$ cat src/rtl/alu_control_single_pkg.sv
// Shared encodings for the single-cycle MIPS ALU control path:
// aluop classes, R-type funct values and ALU operation codes.
package single_defs;

    typedef enum logic [1:0] {
        ALUOP_MEM    = 2'b00,
        ALUOP_BRANCH = 2'b01,
        ALUOP_RTYPE  = 2'b10,
        ALUOP_RSVD   = 2'b11
    } aluop_t;

    localparam logic [5:0] FUNCT_SLL = 6'b000000;
    localparam logic [5:0] FUNCT_SRL = 6'b000010;
    localparam logic [5:0] FUNCT_ADD = 6'b100000;
    localparam logic [5:0] FUNCT_SUB = 6'b100010;
    localparam logic [5:0] FUNCT_AND = 6'b100100;
    localparam logic [5:0] FUNCT_OR  = 6'b100101;
    localparam logic [5:0] FUNCT_XOR = 6'b100110;
    localparam logic [5:0] FUNCT_NOR = 6'b100111;
    localparam logic [5:0] FUNCT_SLT = 6'b101010;

    localparam logic [3:0] ALU_AND = 4'b0000;
    localparam logic [3:0] ALU_OR  = 4'b0001;
    localparam logic [3:0] ALU_ADD = 4'b0010;
    localparam logic [3:0] ALU_SUB = 4'b0110;
    localparam logic [3:0] ALU_SLT = 4'b0111;
    localparam logic [3:0] ALU_NOR = 4'b1100;
    localparam logic [3:0] ALU_XOR = 4'b1101;
    localparam logic [3:0] ALU_SRL = 4'b1110;
    localparam logic [3:0] ALU_SLL = 4'b1111;

endpackage

$ cat src/rtl/alu_control_single_decode.sv
// Combinational ALU control decode. Define ALU_CTRL_EXT_FUNCT_EN to also
// accept the NOR/SRL/XOR R-type functions.
module alu_control_decode
    import single_defs::*;
(
    input  logic [1:0] aluop_i,
    input  logic [5:0] functioncode_i,
    output logic [3:0] aluoperation_o,
    output logic       illegal_o
);

    // funct is only inspected inside the R-type arm so it cannot leak otherwise
    always_comb begin
        aluoperation_o = ALU_ADD;
        illegal_o      = 1'b0;
        case (aluop_t'(aluop_i))
            ALUOP_MEM:    aluoperation_o = ALU_ADD;
            ALUOP_BRANCH: aluoperation_o = ALU_SUB;
            ALUOP_RTYPE: begin
                case (functioncode_i)
                    FUNCT_SLL: aluoperation_o = ALU_SLL;
                    FUNCT_ADD: aluoperation_o = ALU_ADD;
                    FUNCT_SUB: aluoperation_o = ALU_SUB;
                    FUNCT_AND: aluoperation_o = ALU_AND;
                    FUNCT_OR:  aluoperation_o = ALU_OR;
                    FUNCT_SLT: aluoperation_o = ALU_SLT;
`ifdef ALU_CTRL_EXT_FUNCT_EN
                    FUNCT_NOR: aluoperation_o = ALU_NOR;
                    FUNCT_SRL: aluoperation_o = ALU_SRL;
                    FUNCT_XOR: aluoperation_o = ALU_XOR;
`endif
                    default: begin
                        aluoperation_o = ALU_ADD;
                        illegal_o      = 1'b1;
                    end
                endcase
            end
            default: begin
                aluoperation_o = ALU_ADD;
                illegal_o      = 1'b1;
            end
        endcase
    end

endmodule

$ cat src/rtl/alu_control_single.sv
// Registered ALU control decoder: one-cycle latency, captures on in_valid.
// Optional extended R-type functions via ALU_CTRL_EXT_FUNCT_EN.
module alu_control_single
    import single_defs::*;
(
    input  logic       clk,
    input  logic       rst_n,
    input  logic       in_valid,
    input  logic [1:0] aluop,
    input  logic [5:0] functioncode,
    output logic [3:0] aluoperation,
    output logic       illegal,
    output logic       out_valid
);

    logic [3:0] dec_op;
    logic       dec_illegal;
    logic [3:0] aluoperation_q, aluoperation_d;
    logic       illegal_q, illegal_d;
    logic       out_valid_q;

    alu_control_decode u_decode (
        .aluop_i        (aluop),
        .functioncode_i (functioncode),
        .aluoperation_o (dec_op),
        .illegal_o      (dec_illegal)
    );

    // Decoded values are only taken on a valid strobe; otherwise hold
    assign aluoperation_d = in_valid ? dec_op      : aluoperation_q;
    assign illegal_d      = in_valid ? dec_illegal : illegal_q;

    always_ff @(posedge clk or negedge rst_n) begin
        if (!rst_n) begin
            aluoperation_q <= ALU_ADD;
            illegal_q      <= 1'b0;
            out_valid_q    <= 1'b0;
        end else begin
            aluoperation_q <= aluoperation_d;
            illegal_q      <= illegal_d;
            out_valid_q    <= in_valid;
        end
    end

    assign aluoperation = aluoperation_q;
    assign illegal      = illegal_q;
    assign out_valid    = out_valid_q;

endmodule

$ cat config.mk
export PLATFORM = asap7
export DESIGN_NAME = alu_control_single
export DESIGN_NICKNAME = d
export VERILOG_FILES = /design/src/rtl/alu_control_single_pkg.sv /design/src/rtl/alu_control_single_decode.sv /design/src/rtl/alu_control_single.sv
export SDC_FILE = /design/constraint.sdc
export NUM_CORES = 1
export LEC_CHECK = 0
export BUFFER_PORTS_ARGS = -buffer_cell BUFx2_ASAP7_75t_R
export CAP_MARGIN = 20
export CORE_AREA = 1 1 5.1 5.3
export CORNER = BC
export DETAILED_ROUTE_END_ITERATION = 16
export DIE_AREA = 0 0 6.1 6.3
export SLEW_MARGIN = 15
export SYNTH_ARGS = -nofsm -noshare
export SYNTH_HDL_FRONTEND = slang
export SYNTH_SLANG_ARGS = --single-unit
$ cat constraint.sdc
# times in ps, capacitances in fF
create_clock -name clk -period 110 [get_ports clk]
set_input_delay 16.5 -clock clk [delete_from_list [all_inputs] [get_ports clk]]
set_output_delay 16.5 -clock clk [all_outputs]
set_load 1 [all_outputs]
==> flow_summary.toml, run 1 <==
[logic_synthesis]
ys_ff_latch = 6
synth_common_cells = "INVx1 (12), DFFASRHQNx1 (6), AO22x1 (4)"
async_flop_share_pct = 100
yosys-top-cells-area = "DFFASRHQNx1 (41%), AO22x1 (9.5%), INVx1 (9.5%), AND2x2 (4.8%), AO21x1 (4.8%)"
synth_cells = 44
syn_avg_cell_area_um2 = 0.125
yosys_warnings = 1
synth_ff_type = "DFFASRHQNx1"
ys_seq_area_share_pct = 41.3
yosysUniqueCellTypes = 17
synth_most_common_cell = "INVx1"
synth_top_area_share_pct = 41.3
netlist_area_um2 = 5.51
yosysTopAreaCell = "DFFASRHQNx1"

[routing]
via_count = 490
routedWlPerCell_um = 0.946
ant_nets = 0
via_per_inst = 4.41
routedLengthm2_um = 30
wl_m4_um = 14
firstDrtPassIters = 2
m3WireLength_um = 51
drt-initial-drc-count = 11
drc = 0
routed_wl_um = 105

[pwr]
power.density_nw_per_um2 = 20400
p_int_mw = 0.131
clkPwrFrac_pct = 34.1
seqPwrFrac_pct = 36.0
ir_worst_vdd_uv = 4310
p_leak_nw = 4.53
p_sw_mw = 0.0546
netSwitchingFraction_pct = 29.4
pwr-share-comb_pct = 29.9

[die]
dieArea_um2 = 38.4
core_area_um2 = 16.4
ios = 17
chipWidth_um = 6.10
initial_core_util_pct = 33.6
die_h_um = 6.30
rows = 15

[job]
drv_cap = 0

[layout]
antennaDiodeCount = 0
instances_no_fill = 111
fin_nets = 94
syn2layout_area_growth_pct = 65.4
final_layout_size_suffix_gt1_share_pct = 45.7
finish.utilization_pct = 55.6

[timing]
period_minus_slack_ps = 106
slew_viol_final = 0
maxSlewHeadroom_pct = 90.9
setup_viol = 0
rsz0062_at_grt = "yes"
fmax_ghz = 9.46
finClkSkew_ps = 0
finalHoldViolations = 0
fin_crit_sh_pct = 96.1
max_slew.worst_pin.slew_ps = 29.0

[critical_path]
r2r_start = "aluoperation[1]"
critPathMaxFanout = 2
critPathLaunchType = "flop"
worstPathArrival_ps = 89
path_class = "flop to output port"
rrSetupSlack_ps = 19
startpoint = "aluoperation[2]"
worstRegToRegCells = 3
crit_path_end = "aluoperation[2]"
r2r-end = "aluoperation[1]"
endpoint_kind = "output port"
crit_required_ps = 94

[placed_design]
gp_congestion = 0.480
port_buffers = 16
dp_hpwl_um = 92
post-place-cells = 102

[grt]
grt_pass1_wl_um = 186
gr-total-overflow = 0
grt_max_degree = 6
grt_usage_pct = 3.97
grt_pass1_vias = 501

[cts]
clock-sinks = 6
cts.clk_slew.worst_paths_ps = 9
ctsRootBufferMaster = "BUFx2"
cts_tree = "done"
clock_latency_ps = 26
cts_buffers = 3
htree_levels = 1
cts_buffer_depth = 2

[run_status]
status = "finished, final reports clean"

[min_path]
hp-class = "input pin to flop"
## stage by stage
stage / worst slack, ps / total power, mW / hold WS [ps] / area (um^2) / TNS [ps]
6_report: 4.26 / 0.186 / 5.50 / 9.11 / 0
5_1_grt: -0.221 / 0.194 / 4.94 / 9.11 / -0.277
4_1_cts: 3.50 / 0.186 / 5.14 / 9.00 / 0
3_5_place_dp: -9.14 / 0.118 / 18.7 / 8.38 / -20.8
3_3_place_gp: -8.42 / 0.118 / 18.6 / 8.38 / -18.9
2_1_floorplan: 9.85 / 0.0894 / -9.29 / 5.73 / 0
## cell usage in the layout (no fill, tap or decap)
| cell type | synthesis | final |
|---|---|---|
| AND2x2 | 3 | 3 |
| AOI221x1 | 1 | 1 |
| AND4x1 | 2 | 2 |
| BUFx3 | 0 | 12 |
| OR3x1 | 3 | 3 |
| AOI22x1 | 1 | 1 |
| OA21x2 | 1 | 1 |
| AOI21x1 | 1 | 1 |
| DFFASRHQNx1 | 6 | 6 |
| NOR2x1 | 2 | 2 |
| BUFx2 | 0 | 20 |
| TIEHIx1 | 1 | 6 |
| AND3x1 | 1 | 1 |
| AO21x1 | 3 | 3 |
| NAND2x1 | 1 | 1 |
| AO22x1 | 4 | 4 |
| INVx1 | 12 | 12 |
| AND4x2 | 1 | 1 |
| OR5x1 | 1 | 1 |
## routing by layer
layer	share of wire, %	vias to the layer above	GRT usage [%]
M7	0	-	0
M1	-	218	-
M3	49	22	7.81
M4	13	8	2.29
M2	29	242	5.58
M5	7.6	0	3.92
M6	0	0	0
## layout make-up
class | instances | area (um^2)
Fill cell | 111 | 7.29
Multi-Input combinational cell | 25 | 2.67
Timing Repair Buffer | 29 | 2.29
Sequential cell | 6 | 2.27
Tap cell | 30 | 0.875
Inverter | 12 | 0.525
Tie cell | 6 | 0.262
Clock buffer | 3 | 0.219
## worst max-delay path, cell delays in order (launching register included)
cell and delay (ps):
DFFASRHQNx1 42, INVx1 8, BUFx2 14
## timing repair
| action | 4_1_cts | 5_1_grt |
|---|---|---|
| setup endpoints to repair | 2 | 2 |
| hold buffers | 3 | 0 |
| gates resized for setup | 0 | 2 |
| setup buffers | 2 | 1 |
| endpoints found under the hold margin | 6 | 0 |
## power groups by stage
stage               logic [mW]  registers [mW]  clock network, mW
floorplan               0.0214          0.0680                  0
global placement        0.0498          0.0683                  0
detailed placement      0.0501          0.0683                  0
CTS                     0.0552          0.0669             0.0643
global route            0.0587          0.0671             0.0684
finish                  0.0557          0.0669             0.0633
## worst min path at each step
stage,start,end,cells after the start
floorplan,rst_n,aluoperation[1],0
global placement,rst_n,aluoperation[1],1
detailed placement,rst_n,aluoperation[1],1
CTS,in_valid,out_valid,2
global route,in_valid,out_valid,2
finish,in_valid,out_valid,2
## cell families after synthesis
logic type,after synthesis,share of synthesized area [%]
compound gates,11,24.6
flops,6,41.3
other cells,1,0.794
buf+inv,12,9.52
simple gates,14,23.8
## flip-flops by register name, summed over array words and instances, names as in the netlist
| signal | count |
|---|---|
| illegal | 1 |
| aluoperation | 4 |
| out_valid | 1 |
Power figures use the tool's default switching activity.
==> run 2, diff against run 1 <==
--- a/config.mk
+++ b/config.mk
@@ -5,6 +5,7 @@
 export SDC_FILE = /design/constraint.sdc
 export NUM_CORES = 1
 export LEC_CHECK = 0
+export ABC_AREA = 1
 export BUFFER_PORTS_ARGS = -buffer_cell BUFx2_ASAP7_75t_R
 export CAP_MARGIN = 20
 export CORE_AREA = 1 1 5.1 5.3
==> run 2 against run 1 <==
  * Via count up 4.1%
  * Clock skew is the same
  * Die area unchanged
  * Register-to-register slack worse by 6 ps
  * Global-route usage about the same
  * Total power decreased by 0.68%
  * Synthesized area rose by 11%
  * Non-clock buffer count is 2 lower
  * Synthesized cell count increased by 11%
  * Utilization is 2.5 points higher
  * Flip-flop and latch count is the same
==> flow_summary.toml, run 2 <==
[critical_path]
rrSetupSlack_ps = 13
endpoint_kind = "output port"
crit_required_ps = 94
critPathMaxFanout = 2
r2r-end = "aluoperation[0]"
crit_path_end = "aluoperation[1]"
worstPathArrival_ps = 91
cp_slowest_stage_delay_ps = 43
startpoint = "aluoperation[1]"
r2r_start = "aluoperation[0]"
cp_cell_sequence = "INVx1, BUFx3"
critPathLaunchType = "flop"
worstRegToRegCells = 4
path_class = "flop to output port"
worst_path_max_delay_cell = "DFFASRHQNx1"

[die]
die_h_um = 6.30
core_area_um2 = 16.4
dieArea_um2 = 38.4
rows = 15
initial_core_util_pct = 37.3
ios = 17
chipWidth_um = 6.10

[timing]
finalHoldViolations = 0
setup_viol = 0
maxSlewHeadroom_pct = 88.5
fmax_ghz = 9.32
slew_viol_final = 0
layout_setup_ws_ps = 2.71
hold-worst-slack_ps = 5.19
period_minus_slack_ps = 107
max_slew.worst_pin.slew_ps = 36.8
finClkSkew_ps = 0
fin_crit_sh_pct = 97.5

[pwr]
ir_worst_vdd_uv = 4370
power.density_nw_per_um2 = 19400
p_leak_nw = 4.86
totalPowerFinal_mw = 0.185

[logic_synthesis]
synth_most_common_cell = "INVx1"
yosys-top-cells-area = "DFFASRHQNx1 (37%), NOR2x1 (8.6%), AOI22x1 (7.1%), INVx1 (6.4%), NAND2x1 (5.7%)"
yosys_warnings = 1
async_flop_share_pct = 100
synth_top_area_share_pct = 37.1
yosysTopAreaCell = "DFFASRHQNx1"
netlist_area_um2 = 6.12
synth_ff_type = "DFFASRHQNx1"
synth_cells = 49
syn_avg_cell_area_um2 = 0.125
synth_common_cells = "INVx1 (9), DFFASRHQNx1 (6), NOR2x1 (6), NAND2x1 (4)"
ys_seq_area_share_pct = 37.1
yosysUniqueCellTypes = 20
ys_ff_latch = 6

[layout]
largest_register_ffs = 4
final_layout_size_suffix_gt1_share_pct = 46.4
layout_commonest_cell = "BUFx2"
antennaDiodeCount = 0
layout_common_cells = "BUFx2 (22), INVx1 (9), BUFx3 (8)"
finish.utilization_pct = 58.0
syn2layout_area_growth_pct = 55.5
fillers = 113
final_area_um2 = 9.52
multi_input_area_um2 = 3.16
fin_nets = 97
final-seq-area_um2 = 2.27

[routing]
firstDrtPassIters = 1
routed_wl_um = 107
drc = 0
wl_m4_um = 14
via_count = 510
m3WireLength_um = 55
routedLengthm2_um = 28
ant_nets = 0
via_per_inst = 4.47
drt-initial-drc-count = 0
routedWlPerCell_um = 0.939

[cts]
htree_levels = 1
cts_tree = "done"
cts.clk_slew.worst_paths_ps = 9
cts_buffer_depth = 2
ctsRootBufferMaster = "BUFx2"
clock-sinks = 6
cts_buffers = 3
clock_latency_ps = 26

[placed_design]
port_buffers = 16
placed_area_um2 = 8.65
dp_hpwl_um = 93.8
gp_congestion = 0.473
post-place-ws_ps = -12.0

[grt]
grt_pass1_vias = 518
grt_usage_pct = 3.99
grt_max_degree = 6
gr-total-overflow = 0
grt_pass1_wl_um = 183

[run_status]
status = "finished, final reports clean"

[min_path]
hp-class = "input pin to flop"

[job]
drv_cap = 0
[run 2: where the power goes]
| part | internal [mW] | switching, mW | leakage (nW) |
|---|---|---|---|
| Combinational | 0.0263 | 0.0298 | 4.05 |
| Sequential | 0.0639 | 0.00162 | 0.682 |
| Clock | 0.0361 | 0.0269 | 0.130 |
| Total | 0.126 | 0.0583 | 4.86 |
[run 2: area by class of cell]
cell class	count	area share [%]
tie	6	2.76
inverter	13	6.74
timing repair buffer	27	21.9
multi-input combinational	29	33.2
sequential	6	23.9
tap	30	9.19
clock buffer	3	2.30
[run 2: logic make-up after synthesis]
| group | count (synthesis) | share of synthesized area [%] |
|---|---|---|
| AO/OA/AOI/OAI | 9 | 18.1 |
| buffers and inverters | 13 | 10.5 |
| flip-flops | 6 | 37.1 |
| other | 1 | 0.714 |
| AND/OR/NAND/NOR | 20 | 33.6 |
[run 2: worst max-delay path: cells and delay by family, from the launching register on]
family | cells | cell delay [ps]
DFF | 1 | 43
buffers and inverters | 2 | 22
[run 2: worst min-delay path by stage]
stage	depth (start not counted)	slack (ps)	startpoint	end
after global placement	1	18	rst_n	aluoperation[1]
after global routing	2	5	in_valid	out_valid
after floorplan	0	-9	rst_n	aluoperation[1]
final	2	5	in_valid	out_valid
after detailed placement	1	18	rst_n	aluoperation[1]
after CTS	2	5	in_valid	out_valid
[run 2: per-stage QoR]
step	cells	setup TNS (ps)
after floorplan	54	0
final	114	0
after CTS	110	-0.0358
after detailed placement	103	-21.7
after global placement	103	-20.0
after global routing	114	-0.165
[run 2: routing by layer]
metal / track usage, % / vias to the layer above / share of wire, %
M1: - / 219 / -
M7: 0 / - / 0
M3: 7.97 / 23 / 51
M5: 4.35 / 0 / 8.4
M4: 1.83 / 10 / 13
M2: 5.48 / 258 / 26
M6: 0 / 0 / 0
[run 2: timing repair]
action | CTS | global route
pin swaps | 0 | 0
hold endpoints to repair | 7 | 0
setup buffers | 0 | 4
setup endpoints to repair | 1 | 4
gates resized for setup | 1 | 0
hold buffers | 4 | 0
gates cloned | 0 | 0
==> run 3, diff against run 2 <==
--- a/config.mk
+++ b/config.mk
@@ -8,10 +8,10 @@
 export ABC_AREA = 1
 export BUFFER_PORTS_ARGS = -buffer_cell BUFx2_ASAP7_75t_R
 export CAP_MARGIN = 20
-export CORE_AREA = 1 1 5.1 5.3
+export CORE_AREA = 0.8 0.8 4.9 5.1
 export CORNER = BC
 export DETAILED_ROUTE_END_ITERATION = 16
-export DIE_AREA = 0 0 6.1 6.3
+export DIE_AREA = 0 0 5.7 5.9
 export SLEW_MARGIN = 15
 export SYNTH_ARGS = -nofsm -noshare
 export SYNTH_HDL_FRONTEND = slang
==> run 3 against run 2 <==
  * Clock-buffer cell count stayed put
  * Register-to-register slack about the same
  * Clock power is 3% higher
  * Worst hold slack got worse by 0.68 ps
  * Clock skew unchanged
  * Design area increased by 0.31%
  * Cell count unchanged
  * Via count is 1.6% lower
  * Largest cell class unchanged
  * Largest power group unchanged
  * Highest routed layer unchanged
==> flow_summary.toml, run 3 (synthesis gave the netlist of run 2 again) <==
[critical_path]
endpoint_kind = "output port"
crit_required_ps = 94
worst_path_max_delay_cell = "DFFASRHQNx1"
cp_slowest_stage_delay_ps = 43
critPathLaunchType = "flop"
cp_top_family = "flip-flops"
cp_num_buf_inv = 2
cp_cell_sequence = "INVx1, BUFx3"
worstPathArrival_ps = 91
critPathMaxFanout = 2
path_class = "flop to output port"

[die]
initial_core_util_pct = 37.3
chipWidth_um = 5.70
core_area_um2 = 16.4
die_h_um = 5.90
ios = 17
rows = 15
dieArea_um2 = 33.6

[timing]
rsz0062_at_grt = "yes"
fmax_ghz = 9.27
finalHoldViolations = 0
slew_viol_final = 0
maxSlewHeadroom_pct = 88.4
max_slew.worst_pin.slew_ps = 37.1
setup_viol = 0
fin_crit_sh_pct = 98.0
layout_setup_ws_ps = 2.15
hold-worst-slack_ps = 4.51
period_minus_slack_ps = 108
finClkSkew_ps = 0

[layout]
fin_nets = 97
finish.utilization_pct = 58.2
final_area_um2 = 9.55
final_layout_size_suffix_gt1_share_pct = 46.4
layout_commonest_cell = "BUFx2"
antennaDiodeCount = 0
layout_common_cells = "BUFx2 (20), BUFx3 (10), INVx1 (9)"
syn2layout_area_growth_pct = 55.9
fillers = 113
largest_register_ffs = 4

[routing]
m3WireLength_um = 55
routedLengthm2_um = 36
routedWlPerCell_um = 0.912
drt-initial-drc-count = 1
via_per_inst = 4.40
wl_m4_um = 5
drc = 0
firstDrtPassIters = 2
ant_nets = 0
routed_wl_um = 104
via_count = 502

[cts]
cts_buffer_depth = 2
clock-sinks = 6
htree_levels = 1
clock_latency_ps = 27
cts.clk_slew.worst_paths_ps = 9
ctsRootBufferMaster = "BUFx2"
cts_tree = "done"
cts_buffers = 3

[run_status]
status = "finished, final reports clean"

[placed_design]
gp_congestion = 0.481
dp_hpwl_um = 91.5
placed_area_um2 = 8.73
port_buffers = 16
post-place-ws_ps = -10.4

[pwr]
power.density_nw_per_um2 = 19400
totalPowerFinal_mw = 0.186
ir_worst_vdd_uv = 4870
p_leak_nw = 4.92

[min_path]
hp-class = "input pin to flop"

[grt]
grt_pass1_wl_um = 176
grt_pass1_vias = 512
gr-total-overflow = 0
grt_max_degree = 6
grt_usage_pct = 4.32

[job]
drv_cap = 0
## run 3: cell count changes in the layout (fill, tap and decap cells not counted)
cell | previous run | this run
BUFx2 | 22 | 20
BUFx3 | 8 | 10
## run 3: path summary, 6_finish.rpt
path                            startpoint               to  slack, ps  depth (start not counted)
setup / recovery           aluoperation[1]  aluoperation[1]          2                          2
hold / removal                    in_valid        out_valid          5                          2
setup reg to reg           aluoperation[0]  aluoperation[0]         13                          4
hold reg to reg            aluoperation[3]  aluoperation[3]         49                          2
max in group asynchronous            rst_n        out_valid         76                          4
min in group asynchronous            rst_n  aluoperation[1]          5                          3
## run 3: through the flow
stage / setup TNS, ps / instances
CTS: 0 / 113
global placement: -18.8 / 104
detailed placement: -20.3 / 104
floorplan: 0 / 54
global route: -2.54 / 114
finish: 0 / 114
## run 3: per-layer routing
metal,vias up,GRT usage [%],part of all wire (%)
M5,0,4.07,6.7
M4,10,1.11,4.8
M7,-,0,0
M3,25,9.57,53
M2,248,6.54,35
M1,219,-,-
M6,0,0,0
## run 3: power breakdown
part	switching [mW]	internal [mW]	leakage, nW
combinational	0.0297	0.0260	4.11
clock	0.0285	0.0361	0.130
sequential	0.00149	0.0639	0.682
## run 3: cell type report
cell class	instances	area (um^2)	area share, %
multi-input cells	29	3.16	33.1
flip-flops and latches	6	2.27	23.8
repair buffers	27	2.11	22.1
well taps	30	0.875	9.16
inverters	13	0.642	6.72
tie cells	6	0.262	2.75
clock buffers	3	0.219	2.29
## run 3: repair_timing
item | in CTS | in global routing
pin swaps | 0 | 0
setup buffers | 2 | 1
cloned | 0 | 0
gates resized for setup | 0 | 3
hold buffers | 4 | 0
setup endpoints to repair | 2 | 4
hold endpoints to repair | 7 | 0
